The PDK used here is ASAP7 with modified .lib files: the timing, capacitance and power values were changed, while the .lef, .gds and wire RC files are unchanged. All results below are for the modified .lib, and differ from what the original PDK gives.

===== src/rtl/demux_stream_array.sv =====
// ============================================================================
// Module   : demux_stream_array
// Brief    : Registered 1:NUM_OUT vector-beat demux with ready/valid handshakes.
//            Supports DIRECT, BROADCAST and ROUND_ROBIN routing modes.
//            Optional statistics counters: DEMUX_STREAM_ARRAY_STATS_EN
// Revision : 1.0 - initial release
// ============================================================================
`default_nettype none

module demux_stream_array #(
    parameter int ARRAY_SIZE = 9,
    parameter int DATA_SIZE  = 8,
    parameter int NUM_OUT    = 4,
    localparam int SEL_W     = $clog2(NUM_OUT),
    localparam int W         = ARRAY_SIZE * DATA_SIZE
) (
    input  logic                   clk,
    input  logic                   rst_n,
    input  logic                   s_valid,
    output logic                   s_ready,
    input  logic [W-1:0]           s_data,
    input  logic [SEL_W-1:0]       s_sel,
    input  logic [1:0]             s_mode,
    output logic [NUM_OUT-1:0]     m_valid,
    input  logic [NUM_OUT-1:0]     m_ready,
    output logic [NUM_OUT*W-1:0]   m_data,
    output logic [SEL_W-1:0]       rr_ptr,
    output logic                   sel_err
`ifdef DEMUX_STREAM_ARRAY_STATS_EN
    ,
    output logic [NUM_OUT*16-1:0]  beat_cnt,
    output logic [15:0]            drop_cnt,
    input  logic                   stats_clr
`endif
);

    localparam logic [1:0]       MODE_BCAST = 2'b01;
    localparam logic [1:0]       MODE_RR    = 2'b10;
    localparam logic [SEL_W:0]   NUM_OUT_C  = (SEL_W+1)'(NUM_OUT);
    localparam logic [SEL_W-1:0] LAST_CH    = SEL_W'(NUM_OUT - 1);

    logic                 w_is_bcast;
    logic                 w_is_rr;
    logic                 w_is_direct;
    logic                 w_sel_bad;
    logic                 w_accept;
    logic [NUM_OUT-1:0]   w_tgt;
    logic [NUM_OUT-1:0]   w_free;
    logic [NUM_OUT-1:0]   w_load;
    logic [NUM_OUT-1:0]   m_valid_q, m_valid_d;
    logic [SEL_W-1:0]     rr_ptr_q, rr_ptr_d;
    logic                 sel_err_q, sel_err_d;

    // The reserved mode code falls through to DIRECT routing.
    assign w_is_bcast  = (s_mode == MODE_BCAST);
    assign w_is_rr     = (s_mode == MODE_RR);
    assign w_is_direct = !w_is_bcast && !w_is_rr;
    assign w_sel_bad   = ({1'b0, s_sel} >= NUM_OUT_C);

    always_comb begin
        w_tgt = '0;
        for (int k = 0; k < NUM_OUT; k++) begin
            w_tgt[k] = w_is_bcast
                     || (w_is_rr     && (rr_ptr_q == SEL_W'(k)))
                     || (w_is_direct && (s_sel    == SEL_W'(k)));
        end
    end

    // An empty target set (bad select) is always ready, so the beat drops.
    assign w_free   = ~m_valid_q | m_ready;
    assign s_ready  = &(w_free | ~w_tgt);
    assign w_accept = s_valid && s_ready;
    assign w_load   = {NUM_OUT{w_accept}} & w_tgt;

    always_comb begin
        m_valid_d = w_load | (m_valid_q & ~m_ready);
        rr_ptr_d  = rr_ptr_q;
        if (w_accept && w_is_rr) begin
            rr_ptr_d = (rr_ptr_q == LAST_CH) ? '0 : rr_ptr_q + 1'b1;
        end
        sel_err_d = w_accept && w_is_direct && w_sel_bad;
    end

    always_ff @(posedge clk or negedge rst_n) begin
        if (!rst_n) begin
            m_valid_q <= '0;
            rr_ptr_q  <= '0;
            sel_err_q <= 1'b0;
        end else begin
            m_valid_q <= m_valid_d;
            rr_ptr_q  <= rr_ptr_d;
            sel_err_q <= sel_err_d;
        end
    end

    generate
        for (genvar k = 0; k < NUM_OUT; k++) begin : g_ch
            logic [W-1:0] data_q;

            always_ff @(posedge clk or negedge rst_n) begin
                if (!rst_n) begin
                    data_q <= '0;
                end else if (w_load[k]) begin
                    data_q <= s_data;
                end
            end

            assign m_data[k*W +: W] = data_q;
        end
    endgenerate

    assign m_valid = m_valid_q;
    assign rr_ptr  = rr_ptr_q;
    assign sel_err = sel_err_q;

`ifdef DEMUX_STREAM_ARRAY_STATS_EN
    logic [15:0] drop_cnt_q;

    generate
        for (genvar k = 0; k < NUM_OUT; k++) begin : g_beat
            logic [15:0] cnt_q;

            always_ff @(posedge clk or negedge rst_n) begin
                if (!rst_n) begin
                    cnt_q <= '0;
                end else if (stats_clr) begin
                    cnt_q <= '0;
                end else if (m_valid_q[k] && m_ready[k] && (cnt_q != 16'hFFFF)) begin
                    cnt_q <= cnt_q + 16'd1;
                end
            end

            assign beat_cnt[k*16 +: 16] = cnt_q;
        end
    endgenerate

    always_ff @(posedge clk or negedge rst_n) begin
        if (!rst_n) begin
            drop_cnt_q <= '0;
        end else if (stats_clr) begin
            drop_cnt_q <= '0;
        end else if (sel_err_q && (drop_cnt_q != 16'hFFFF)) begin
            drop_cnt_q <= drop_cnt_q + 16'd1;
        end
    end

    assign drop_cnt = drop_cnt_q;
`endif

endmodule

`default_nettype wire

===== config.mk =====
export PLATFORM = asap7
export DESIGN_NAME = demux_stream_array
export DESIGN_NICKNAME = d
export VERILOG_FILES = /design/src/rtl/demux_stream_array.sv
export SDC_FILE = /design/constraint.sdc
export NUM_CORES = 1
export LEC_CHECK = 0
export BUFFER_PORTS_ARGS = -buffer_cell BUFx2_ASAP7_75t_R
export CORE_ASPECT_RATIO = 1.2
export CORE_MARGIN = 0.5
export CORE_UTILIZATION = 50
export CORNER = TC
export DETAILED_ROUTE_END_ITERATION = 12
export PLACE_DENSITY_LB_ADDON = 0.08
export SYNTH_ARGS = -nofsm -noshare
export SYNTH_HDL_FRONTEND = slang
export SYNTH_SLANG_ARGS = --single-unit
export TC_NLDM_LIB_FILES = /design/modified/asap7sc7p5t_AO_RVT_TT_nldm_211120.lib /design/modified/asap7sc7p5t_INVBUF_RVT_TT_nldm_220122.lib /design/modified/asap7sc7p5t_OA_RVT_TT_nldm_211120.lib /design/modified/asap7sc7p5t_SIMPLE_RVT_TT_nldm_211120.lib /design/modified/asap7sc7p5t_SEQ_RVT_TT_nldm_220123.lib

===== constraint.sdc =====
# times in ps, capacitances in fF
create_clock -name clk -period 330 [get_ports clk]
set_clock_uncertainty 5 [all_clocks]
set_input_delay 33 -clock clk [delete_from_list [all_inputs] [get_ports clk]]
set_output_delay 33 -clock clk [all_outputs]
set_load 5 [all_outputs]

===== asap7_excerpts/config.mk =====
# From asap7/config.mk (excerpt)
# The design's config.mk overrides what is set with ?=.
export DONT_USE_CELLS          = *x1p*_ASAP7* *xp*_ASAP7*
export DONT_USE_CELLS          += SDF* ICG*
export IO_PLACER_H             ?= M4
export IO_PLACER_V             ?= M5
export PLACE_DENSITY ?= 0.60
export MIN_ROUTING_LAYER       ?= M2
export MIN_CLK_ROUTING_LAYER   ?= M4
export MAX_ROUTING_LAYER       ?= M7

===== asap7_excerpts/tech.lef =====
# From asap7/lef/asap7_tech_1x_201209.lef (excerpt)
LAYER M1
  TYPE ROUTING ;
  DIRECTION VERTICAL ;
  PITCH 0.036 ;
  WIDTH 0.018 ;
END M1
LAYER M2
  TYPE ROUTING ;
  DIRECTION HORIZONTAL ;
  WIDTH 0.018 ;
  PITCH 0.045 0.036 ;
END M2
LAYER M3
  TYPE ROUTING ;
  DIRECTION VERTICAL ;
  PITCH 0.036 ;
  WIDTH 0.018 ;
END M3
LAYER M4
  TYPE ROUTING ;
  DIRECTION HORIZONTAL ;
  PITCH 0.048 ;
  WIDTH 0.024 ;
END M4
LAYER M5
  TYPE ROUTING ;
  DIRECTION VERTICAL ;
  PITCH 0.048 ;
  WIDTH 0.024 ;
END M5
LAYER M6
  TYPE ROUTING ;
  DIRECTION HORIZONTAL ;
  PITCH 0.064 ;
  WIDTH 0.032 ;
END M6
LAYER M7
  TYPE ROUTING ;
  DIRECTION VERTICAL ;
  PITCH 0.064 ;
  WIDTH 0.032 ;
  TYPE ROUTING ;
  DIRECTION VERTICAL ;
END M7
# From asap7/lef/asap7sc7p5t_28_R_1x_220121a.lef (excerpt)
SITE asap7sc7p5t
  CLASS CORE ;
  SIZE 0.054 BY 0.270 ;
END asap7sc7p5t

===== asap7_excerpts/setRC.tcl =====
# From asap7/setRC.tcl (excerpt)
# Resistance in kohm and capacitance in fF, per um of wire. Final timing uses extracted values instead.
set_layer_rc -layer M2 -resistance 4.62311E-02 -capacitance 1.84542E-01
set_layer_rc -layer M3 -resistance 3.63251E-02 -capacitance 1.53955E-01
set_layer_rc -layer M4 -resistance 2.03083E-02 -capacitance 1.89434E-01
set_layer_rc -layer M5 -resistance 1.93005E-02 -capacitance 1.71593E-01
set_layer_rc -layer M6 -resistance 1.18619E-02 -capacitance 1.76146E-01
set_layer_rc -layer M7 -resistance 1.25311E-02 -capacitance 1.47030E-01
set_wire_rc -signal -resistance 3.23151E-02 -capacitance 1.73323E-01
set_wire_rc -clock -resistance 5.13971E-02 -capacitance 1.44549E-01

===== asap7_excerpts/modified/cells.lib =====
/* modified .lib: these are not the original PDK's values */
/* An excerpt, not the whole library; the values are the modified ones that the flow read. It holds,
   for a selection of cell families, the type with the most instances after synthesis. It also
   covers part of the worst setup path after layout. Some of that path's arcs have their delay
   table, with only the index points near the path's slews and loads. Of an arc's conditions, only
   those that set its delay on the path are kept. Further tables are examples, with their first few
   index points only. Units and nominal conditions, the same in each file, are given once. Other
   cells, attributes and tables are omitted. */
/* /design/modified/asap7sc7p5t_AO_RVT_TT_nldm_211120.lib (modified) */
library (asap7sc7p5t_AO_RVT_TT_nldm_211120) {
  delay_model : table_lookup;
  capacitive_load_unit (1,ff);
  leakage_power_unit : "1pW";
  time_unit : "1ps";
  voltage_unit : "1V";
  nom_voltage : 0.7;
  lu_table_template (delay_template_7x7_x1) {
    variable_1 : input_net_transition;
    variable_2 : total_output_net_capacitance;
  }
  power_lut_template (power_template_7x7_x1) {
    variable_1 : input_transition_time;
    variable_2 : total_output_net_capacitance;
  }
  cell (AO21x2_ASAP7_75t_R) {
    area : 0.10206;
    leakage_power () {
      value : 179.955;
    }
    pin (Y) {
      direction : output;
      function : "(A1 * A2) + (B)";
      max_capacitance : 92.16;
      timing () {
        related_pin : "B";
        timing_sense : positive_unate;
        timing_type : combinational;
        when : "(!A1 * A2)";
        cell_rise (delay_template_7x7_x1) {
          index_1 ("5, 10, 20");
          index_2 ("1.44, 2.88");
          values ( \
            "14.8512, 17.9658", \
            "16.575, 19.7047", \
            "19.6581, 22.7627" \
          );
        }
      }
      internal_power () {
        related_pin : "B";
        when : "(!A1 * !A2)";
        rise_power (power_template_7x7_x1) {
          index_1 ("5, 10, 20");
          index_2 ("1.44, 2.88");
          values ( \
            "0.165617, 0.173862", \
            "0.162085, 0.169944", \
            "0.156241, 0.161569" \
          );
        }
      }
    }
    pin (A1) {
      direction : input;
      capacitance : 0.589719;
    }
    pin (A2) {
      direction : input;
      capacitance : 0.606108;
    }
    pin (B) {
      direction : input;
      capacitance : 0.606793;
    }
  }
}
/* /design/modified/asap7sc7p5t_INVBUF_RVT_TT_nldm_220122.lib (modified) */
library (asap7sc7p5t_INVBUF_RVT_TT_nldm_211120) {
  lu_table_template (delay_template_7x7_x1) {
    variable_1 : input_net_transition;
    variable_2 : total_output_net_capacitance;
  }
  cell (BUFx2_ASAP7_75t_R) {
    area : 0.0729;
    leakage_power () {
      value : 147.34;
    }
    pin (Y) {
      direction : output;
      function : "A";
      max_capacitance : 92.16;
    }
    pin (A) {
      direction : input;
      capacitance : 0.507565;
    }
  }
  cell (BUFx3_ASAP7_75t_R) {
    area : 0.08748;
    pin (Y) {
      direction : output;
      function : "A";
      max_capacitance : 92.16;
      timing () {
        related_pin : "A";
        timing_sense : positive_unate;
        timing_type : combinational;
        cell_rise (delay_template_7x7_x1) {
          index_1 ("10, 20, 40, 80");
          index_2 ("1.44, 2.88, 5.76, 11.52, 23.04");
          values ( \
            "15.9104, 18.1379, 22.0613, 29.3941, 43.6803", \
            "18.9713, 21.1767, 25.0737, 32.3279, 46.6193", \
            "23.8332, 26.1042, 30.0664, 37.412, 51.6882", \
            "30.3955, 32.79, 36.789, 44.1403, 58.4431" \
          );
        }
      }
    }
    pin (A) {
      direction : input;
      capacitance : 0.59811;
    }
  }
  cell (INVx1_ASAP7_75t_R) {
    area : 0.04374;
    leakage_power () {
      value : 78.7846;
    }
    pin (Y) {
      direction : output;
      function : "!A";
      max_capacitance : 46.08;
      timing () {
        related_pin : "A";
        timing_sense : negative_unate;
        timing_type : combinational;
        cell_rise (delay_template_7x7_x1) {
          index_1 ("5, 10");
          index_2 ("0.72, 1.44, 2.88");
          values ( \
            "3.52265, 5.01904, 7.94351", \
            "4.43667, 5.92411, 8.82958" \
          );
        }
      }
    }
    pin (A) {
      direction : input;
      capacitance : 0.818305;
    }
  }
}
/* /design/modified/asap7sc7p5t_OA_RVT_TT_nldm_211120.lib (modified) */
library (asap7sc7p5t_OA_RVT_TT_nldm_211120) {
  lu_table_template (delay_template_7x7_x1) {
    variable_1 : input_net_transition;
    variable_2 : total_output_net_capacitance;
  }
  cell (OA22x2_ASAP7_75t_R) {
    area : 0.1458;
    leakage_power () {
      value : 385.483;
    }
    pin (Y) {
      direction : output;
      function : "(A1 * B1) + (A1 * B2) + (A2 * B1) + (A2 * B2)";
      max_capacitance : 92.16;
      timing () {
        related_pin : "A1";
        timing_sense : positive_unate;
        timing_type : combinational;
        cell_rise (delay_template_7x7_x1) {
          index_1 ("5, 10");
          index_2 ("1.44, 2.88");
          values ( \
            "18.9848, 22.1736", \
            "20.274, 23.4525" \
          );
        }
      }
    }
    pin (A1) {
      direction : input;
      capacitance : 0.689516;
    }
    pin (A2) {
      direction : input;
      capacitance : 0.738187;
    }
    pin (B1) {
      direction : input;
      capacitance : 0.630192;
    }
    pin (B2) {
      direction : input;
      capacitance : 0.69887;
    }
  }
}
/* /design/modified/asap7sc7p5t_SIMPLE_RVT_TT_nldm_211120.lib (modified) */
library (asap7sc7p5t_SIMPLE_RVT_TT_nldm_211120) {
  lu_table_template (delay_template_7x7_x1) {
    variable_1 : input_net_transition;
    variable_2 : total_output_net_capacitance;
  }
  power_lut_template (power_template_7x7_x1) {
    variable_1 : input_transition_time;
    variable_2 : total_output_net_capacitance;
  }
  cell (AND2x2_ASAP7_75t_R) {
    area : 0.08748;
    pin (Y) {
      direction : output;
      function : "(A * B)";
      max_capacitance : 92.16;
      timing () {
        related_pin : "B";
        timing_sense : positive_unate;
        timing_type : combinational;
        cell_fall (delay_template_7x7_x1) {
          index_1 ("40, 80");
          index_2 ("1.44, 2.88");
          values ( \
            "17.5746, 19.3978", \
            "22.761, 24.7034" \
          );
        }
      }
    }
    pin (A) {
      direction : input;
      capacitance : 0.594491;
    }
    pin (B) {
      direction : input;
      capacitance : 0.647376;
    }
  }
  cell (AND3x1_ASAP7_75t_R) {
    area : 0.08748;
    leakage_power () {
      value : 149.125;
    }
    pin (Y) {
      direction : output;
      function : "(A * B * C)";
      max_capacitance : 46.08;
      internal_power () {
        related_pin : "C";
        rise_power (power_template_7x7_x1) {
          index_1 ("5, 10");
          index_2 ("0.72, 1.44");
          values ( \
            "0.123072, 0.12844", \
            "0.119025, 0.124147" \
          );
        }
      }
    }
    pin (A) {
      direction : input;
      capacitance : 0.725399;
    }
    pin (B) {
      direction : input;
      capacitance : 0.680208;
    }
    pin (C) {
      direction : input;
      capacitance : 0.679317;
    }
  }
  cell (NAND2x1_ASAP7_75t_R) {
    area : 0.08748;
    leakage_power () {
      value : 111.307;
    }
    pin (Y) {
      direction : output;
      function : "(!A) + (!B)";
      max_capacitance : 46.08;
      timing () {
        related_pin : "A";
        timing_sense : negative_unate;
        timing_type : combinational;
        cell_rise (delay_template_7x7_x1) {
          index_1 ("5, 10");
          index_2 ("0.72, 1.44, 2.88");
          values ( \
            "6.22626, 8.00478, 11.4737", \
            "7.2555, 9.0924, 12.5497" \
          );
        }
      }
    }
    pin (A) {
      direction : input;
      capacitance : 0.92087;
    }
    pin (B) {
      direction : input;
      capacitance : 0.921008;
    }
  }
  cell (NOR2x1_ASAP7_75t_R) {
    area : 0.08748;
    leakage_power () {
      value : 164.126;
    }
    pin (Y) {
      direction : output;
      function : "(!A * !B)";
      max_capacitance : 46.08;
      timing () {
        related_pin : "A";
        timing_sense : negative_unate;
        timing_type : combinational;
        cell_rise (delay_template_7x7_x1) {
          index_1 ("5, 10");
          index_2 ("0.72, 1.44");
          values ( \
            "7.78677, 10.1407", \
            "9.04829, 11.4208" \
          );
        }
      }
    }
    pin (A) {
      direction : input;
      capacitance : 0.921251;
    }
    pin (B) {
      direction : input;
      capacitance : 0.935806;
    }
  }
  cell (OR3x1_ASAP7_75t_R) {
    area : 0.08748;
    leakage_power () {
      value : 158.058;
    }
    pin (Y) {
      direction : output;
      function : "(A) + (B) + (C)";
      max_capacitance : 46.08;
      timing () {
        related_pin : "C";
        timing_sense : positive_unate;
        timing_type : combinational;
        cell_fall (delay_template_7x7_x1) {
          index_1 ("5, 10");
          index_2 ("0.72, 1.44, 2.88");
          values ( \
            "23.7665, 26.8053, 31.8557", \
            "24.7129, 27.7702, 32.8278" \
          );
        }
      }
    }
    pin (A) {
      direction : input;
      capacitance : 0.585594;
    }
    pin (B) {
      direction : input;
      capacitance : 0.547531;
    }
    pin (C) {
      direction : input;
      capacitance : 0.547815;
    }
  }
  cell (TIEHIx1_ASAP7_75t_R) {
    area : 0.04374;
    leakage_power () {
      value : 1.92026;
    }
    pin (H) {
      direction : output;
      function : "1";
    }
  }
  cell (XNOR2x2_ASAP7_75t_R) {
    area : 0.16038;
    leakage_power () {
      value : 508.555;
    }
    pin (Y) {
      direction : output;
      function : "(A * B) + (!A * !B)";
      max_capacitance : 92.16;
      timing () {
        related_pin : "A";
        timing_sense : positive_unate;
        timing_type : combinational;
        when : "B";
        cell_rise (delay_template_7x7_x1) {
          index_1 ("5, 10");
          index_2 ("1.44, 2.88");
          values ( \
            "11.6189, 13.5798", \
            "12.2315, 14.1922" \
          );
        }
      }
    }
    pin (A) {
      direction : input;
      capacitance : 1.25472;
    }
    pin (B) {
      direction : input;
      capacitance : 1.21305;
    }
  }
}
/* /design/modified/asap7sc7p5t_SEQ_RVT_TT_nldm_220123.lib (modified) */
library (asap7sc7p5t_SEQ_RVT_TT_nldm_220123) {
  lu_table_template (delay_template_7x7) {
    variable_1 : input_net_transition;
    variable_2 : total_output_net_capacitance;
  }
  power_lut_template (passive_power_template_7x1) {
    variable_1 : input_transition_time;
  }
  cell (DFFASRHQNx1_ASAP7_75t_R) {
    area : 0.37908;
    leakage_power () {
      value : 574.224;
    }
    pin (QN) {
      direction : output;
      function : "IQN";
      max_capacitance : 46.08;
      timing () {
        related_pin : "CLK";
        timing_sense : non_unate;
        timing_type : rising_edge;
        cell_fall (delay_template_7x7) {
          index_1 ("5, 10, 20");
          index_2 ("5.76, 11.52");
          values ( \
            "70.1614, 88.9662", \
            "71.6658, 90.4748", \
            "74.5918, 93.4023" \
          );
        }
      }
    }
    pin (CLK) {
      direction : input;
      capacitance : 0.495302;
      internal_power () {
        when : "(!D * !RESETN * !SETN * !QN)";
        rise_power (passive_power_template_7x1) {
          index_1 ("5, 10, 20");
          values ( \
            "0.299056, 0.295801, 0.290335" \
          );
        }
      }
    }
    pin (D) {
      direction : input;
      capacitance : 0.600997;
    }
    pin (RESETN) {
      direction : input;
      capacitance : 0.791575;
    }
    pin (SETN) {
      direction : input;
      capacitance : 1.15501;
    }
    ff (IQN,IQNN) {
      clear : "!SETN";
      clocked_on : "CLK";
      next_state : "!D";
      preset : "!RESETN";
    }
  }
}

(results with the modified .lib)
# The excerpt's cells in the synthesized netlist
# synth_cell_usage
cell_type	count	area_um2
INVx1	295	12.903
DFFASRHQNx1	294	111.450
AND3x1	292	25.544
AO21x2	254	25.923
BUFx2	66	4.811
NOR2x1	8	0.700
NAND2x1	7	0.612
BUFx3	6	0.525
XNOR2x2	3	0.481
OA22x2	3	0.437
AND2x2	2	0.175
OR3x1	2	0.175
TIEHIx1	1	0.044
types not in the excerpt (15)	87	9.492
total	1320	193.272

# Slew, load and delay along the final worst setup path
# With extracted wires. A load is pins plus wire; the timer also models wire resistance, so a delay can differ from the table's value at that load.
# layout_launch
path_kind	register to register
launch_clk_at_ps	77.8
# layout_path_arcs
cell_type	pins	edges	wire_delay_in_ps	in_slew_ps	output_load_fF	cell_delay_ps	out_arrival_ps
DFFASRHQNx1	CLK -> QN	rise -> fall	0.0	16.0	5.79	73.2	151.0
AND2x2	B -> Y	fall -> fall	0.4	50.6	0.65	17.9	169.3
OR3x1	C -> Y	fall -> fall	0.0	5.0	0.83	24.2	193.6
AO32x1	B1 -> Y	fall -> fall	0.1	11.2	2.29	34.8	228.5
AOI221x1	B2 -> Y	fall -> rise	0.2	21.5	2.44	26.5	255.1
BUFx6f	A -> Y	rise -> rise	0.1	39.6	9.79	27.0	282.3
BUFx3	A -> Y	rise -> rise	2.4	20.7	2.81	21.1	305.9
BUFx3	A -> Y	rise -> rise	0.3	12.0	15.50	31.9	338.0
AND3x1	B -> Y	rise -> rise	6.2	53.2	0.68	18.2	362.4
AO21x2	B -> Y	rise -> rise	0.1	7.6	0.89	14.5	377.0
# layout_path_end
t_arrival_ps	377.1
required_ps	383.3
path_slack_ps	6.2

(results with the modified .lib)
==> results_dict.tcl <==
set metrics [dict create \
    post-route-util 0.6603 \
    drive_gt1_frac 0.4123 \
    cts_root_buf "BUFx8" \
    p_sw_w 0.002148 \
    cp_cell_sequence "AND2x2, OR3x1, AO32x1, AOI221x1, BUFx6f, BUFx3, BUFx3, AND3x1, AO21x2" \
    ys_types 28 \
    drc_errors 0 \
    finalSetupViolCount 0 \
    die_x_microns 18.95 \
    wirelength_microns 4918 \
    r2r_cells 9 \
    netlist.area_leader.share 0.5766 \
    ys.flop_type "DFFASRHQNx1" \
    seqPwrFrac 0.379 \
    dp_slack_ps 9.630 \
    htreeDepth 1 \
    grt_max_degree 80 \
    start_kind "flop" \
    cts_sinks 294 \
    fin_crit_ps 323.8 \
    synthTopCellsByArea "DFFASRHQNx1, AO21x2, AND3x1, INVx1, BUFx2" \
    crit_required_ps 383 \
    place_congestion 0.5712 \
    outcome "complete, no violations" \
    cts_buffer_depth 3 \
    fin_nets 2195 \
    antenna_left 0 \
    drt_iter0_markers 371 \
    cp-end-kind "flop" \
    clk_pin_slew_ps 17 \
    firstDrtPassIters 4 \
    hold-worst-slack_ps 5.299 \
    areaGrowthSynthToFinish_pct 30.24 \
    die_h_microns 22.54 \
    rows 79 \
    finalHoldViolCount 0 \
    slowest_delay_ps 73 \
    r2r-end "g_ch[1].data_q[1]$_DFFE_PN0P_" \
    grt_pass1_wl_microns 7514 \
    path_common_cell "BUFx3" \
    synth_area_sq_um 193.3 \
    async_flop_share 1.000 \
    power-per-cell-area_nw_per_um2 20450 \
    crit_slowest_cell "DFFASRHQNx1" \
    route.m4.wl_microns 688 \
    swShare 0.4173 \
    synth_cells 1320 \
    ys_top_cells_by_count "INVx1, DFFASRHQNx1, AND3x1" \
    dr_wl_m3_microns 2418 \
    critPathKind "flop to flop" \
    synth-seq-area-share 0.5766 \
    drt-m2-wl_microns 1594 \
    fmax_ghz 3.088 \
    peakVddDrop_mv 6.970 \
    relSlewSlack 0.6005 \
    start_util 0.5069 \
    yosysMostFrequentCell "INVx1" \
    r2r-start "rr_ptr[0]$_DFFE_PN0P_" \
    drv_cap 0 \
    io_buffers 377 \
    worstPathMaxFanout 18 \
    arrival_ps 377 \
    core_area_sq_um 381.3 \
    min_delay_path_depth 5 \
    drv_slew 0 \
    p_clk_frac 0.125 \
    vias 15410 \
    cts_buffers 17 \
    rsz0062_at_grt "yes" \
    grt_pass1_vias 13980 \
    p_leak_nw 239.5 \
    comb_power_share 0.496 \
    hold_path_class "primary input to flop" \
    vias_per_cell 6.780 \
    grt.overflow.total 0 \
    cts_tree "done" \
    ios 379 \
    rrSetupSlack_ps 6 \
    ys_ff_latch 294 \
    synth_top_area_cell "DFFASRHQNx1" \
    hpwlAfterDp_microns 3328 \
    holdCritStartpoint "m_ready[3]" \
    layout_setup_ws_ps 6.216 \
    tightest_slew_ps 127.9 \
    yosys_warnings 1 \
    n_antenna_cell 0 \
    wire_per_inst_microns 2.164 \
    syn_area_per_cell_sq_um 0.1464 \
    worstSkewPairLatency_ps 79 \
    final.fill_count 2099 \
    grt_usage 0.1368 \
    fin_crit_sh 0.9812 \
    intPower_w 0.002999 \
    dieArea_sq_um 427.0 \
    hold_end "m_valid[3]$_DFF_PN0_" \
]
## through the flow
| stage | cells | power, W | TNS (ps) | area [sq um] |
|---|---|---|---|---|
| 6_report | 2273 | 0.005148 | 0 | 251.7 |
| 5_1_grt | 2273 | 0.005286 | -0.01418 | 251.7 |
| 4_1_cts | 2271 | 0.005153 | 0 | 251.4 |
| 3_5_place_dp | 2091 | 0.004489 | 0 | 234.3 |
| 3_3_place_gp | 2091 | 0.004478 | 0 | 234.3 |
| 2_1_floorplan | 1613 | 0.003843 | 0 | 206.1 |
## worst max-delay path, delay by kind of cell, from the launching register on
kind,cells,cell delay (ps)
flip-flops,1,73
AND/OR/NAND/NOR,3,60
buffers and inverters,3,80
AO/OA/AOI/OAI,3,76
## cell type report
class | count | area [sq um] | area share
Tie cell | 295 | 12.90 | 0.05126
Timing Repair Buffer | 580 | 44.66 | 0.1774
Tap cell | 158 | 4.607 | 0.01830
Clock buffer | 22 | 5.468 | 0.02172
Inverter | 298 | 13.09 | 0.05201
Multi-Input combinational cell | 626 | 59.54 | 0.2365
Sequential cell | 294 | 111.5 | 0.4427
## state kept, by name, indices dropped and copies added, names as in the netlist
| register | count |
|---|---|
| m_valid | 4 |
| rr_ptr | 2 |
| g_ch.data_q | 288 |
## per-layer routing
layer | vias to the layer above | share of wire | track usage
M2 | 8314 | 0.32 | 0.3145
M3 | 1386 | 0.49 | 0.2817
M1 | 5468 | - | -
M5 | 0 | 0.044 | 0.03826
M7 | - | 0 | 0
M4 | 244 | 0.14 | 0.04178
M6 | 0 | 0 | 0
## logic make-up (layout without fill, tap and decap cells)
kind of cell | after synthesis | after routing | synth area share
flip-flops | 294 | 294 | 0.5766
XOR/XNOR | 3 | 3 | 0.002489
AO/OA/AOI/OAI | 310 | 310 | 0.1635
other | 2 | 295 | 0.0004526
buffers and inverters | 398 | 900 | 0.1148
AND/OR/NAND/NOR | 313 | 313 | 0.1420
## worst max path at each step
stage,startpoint,endpoint
floorplan,rr_ptr[1]$_DFFE_PN0P_,g_ch[2].data_q[17]$_DFFE_PN0P_
CTS,rr_ptr[0]$_DFFE_PN0P_,g_ch[1].data_q[47]$_DFFE_PN0P_
global route,rr_ptr[0]$_DFFE_PN0P_,g_ch[1].data_q[69]$_DFFE_PN0P_
detailed placement,rr_ptr[0]$_DFFE_PN0P_,g_ch[1].data_q[54]$_DFFE_PN0P_
global placement,rr_ptr[0]$_DFFE_PN0P_,g_ch[1].data_q[33]$_DFFE_PN0P_
finish,rr_ptr[0]$_DFFE_PN0P_,g_ch[1].data_q[1]$_DFFE_PN0P_
## power groups by stage
stage               Clock (W)  Combinational (W)  Sequential, W
detailed placement          0            0.00251        0.00198
finish               0.000643            0.00255        0.00195
global route         0.000674            0.00264        0.00197
floorplan                   0            0.00189        0.00196
CTS                  0.000647            0.00255        0.00195
global placement            0            0.00251        0.00197
## repair_timing
| action | 4_1_cts | 5_1_grt |
|---|---|---|
| endpoints found under the hold margin | 373 | 0 |
| setup buffers | 0 | 2 |
| endpoints found under the setup margin | 0 | 26 |
| hold buffers | 158 | 0 |
## cells in the final DEF (no fill, tap or decap)
master | synthesis | routed
AND2x2 | 2 | 2
AND3x1 | 292 | 292
AND4x1 | 1 | 1
AO211x2 | 2 | 2
AO21x1 | 43 | 43
AO21x2 | 254 | 254
AO32x1 | 2 | 2
AOI221x1 | 1 | 1
AOI22x1 | 1 | 1
BUFx12f | 2 | 1
BUFx16f | 0 | 14
BUFx2 | 66 | 536
BUFx3 | 6 | 21
BUFx4f | 19 | 2
BUFx6f | 7 | 23
BUFx8 | 0 | 5
DFFASRHQNx1 | 294 | 294
INVx1 | 295 | 295
INVx2 | 2 | 2
INVx3 | 1 | 1
NAND2x1 | 7 | 7
NAND2x2 | 1 | 1
NOR2x1 | 8 | 8
OA21x2 | 2 | 2
OA22x2 | 3 | 3
OAI21x1 | 2 | 2
OR3x1 | 2 | 2
TIEHIx1 | 1 | 294
TIELOx1 | 1 | 1
XNOR2x2 | 3 | 3
(Power assumes the default switching activity.)
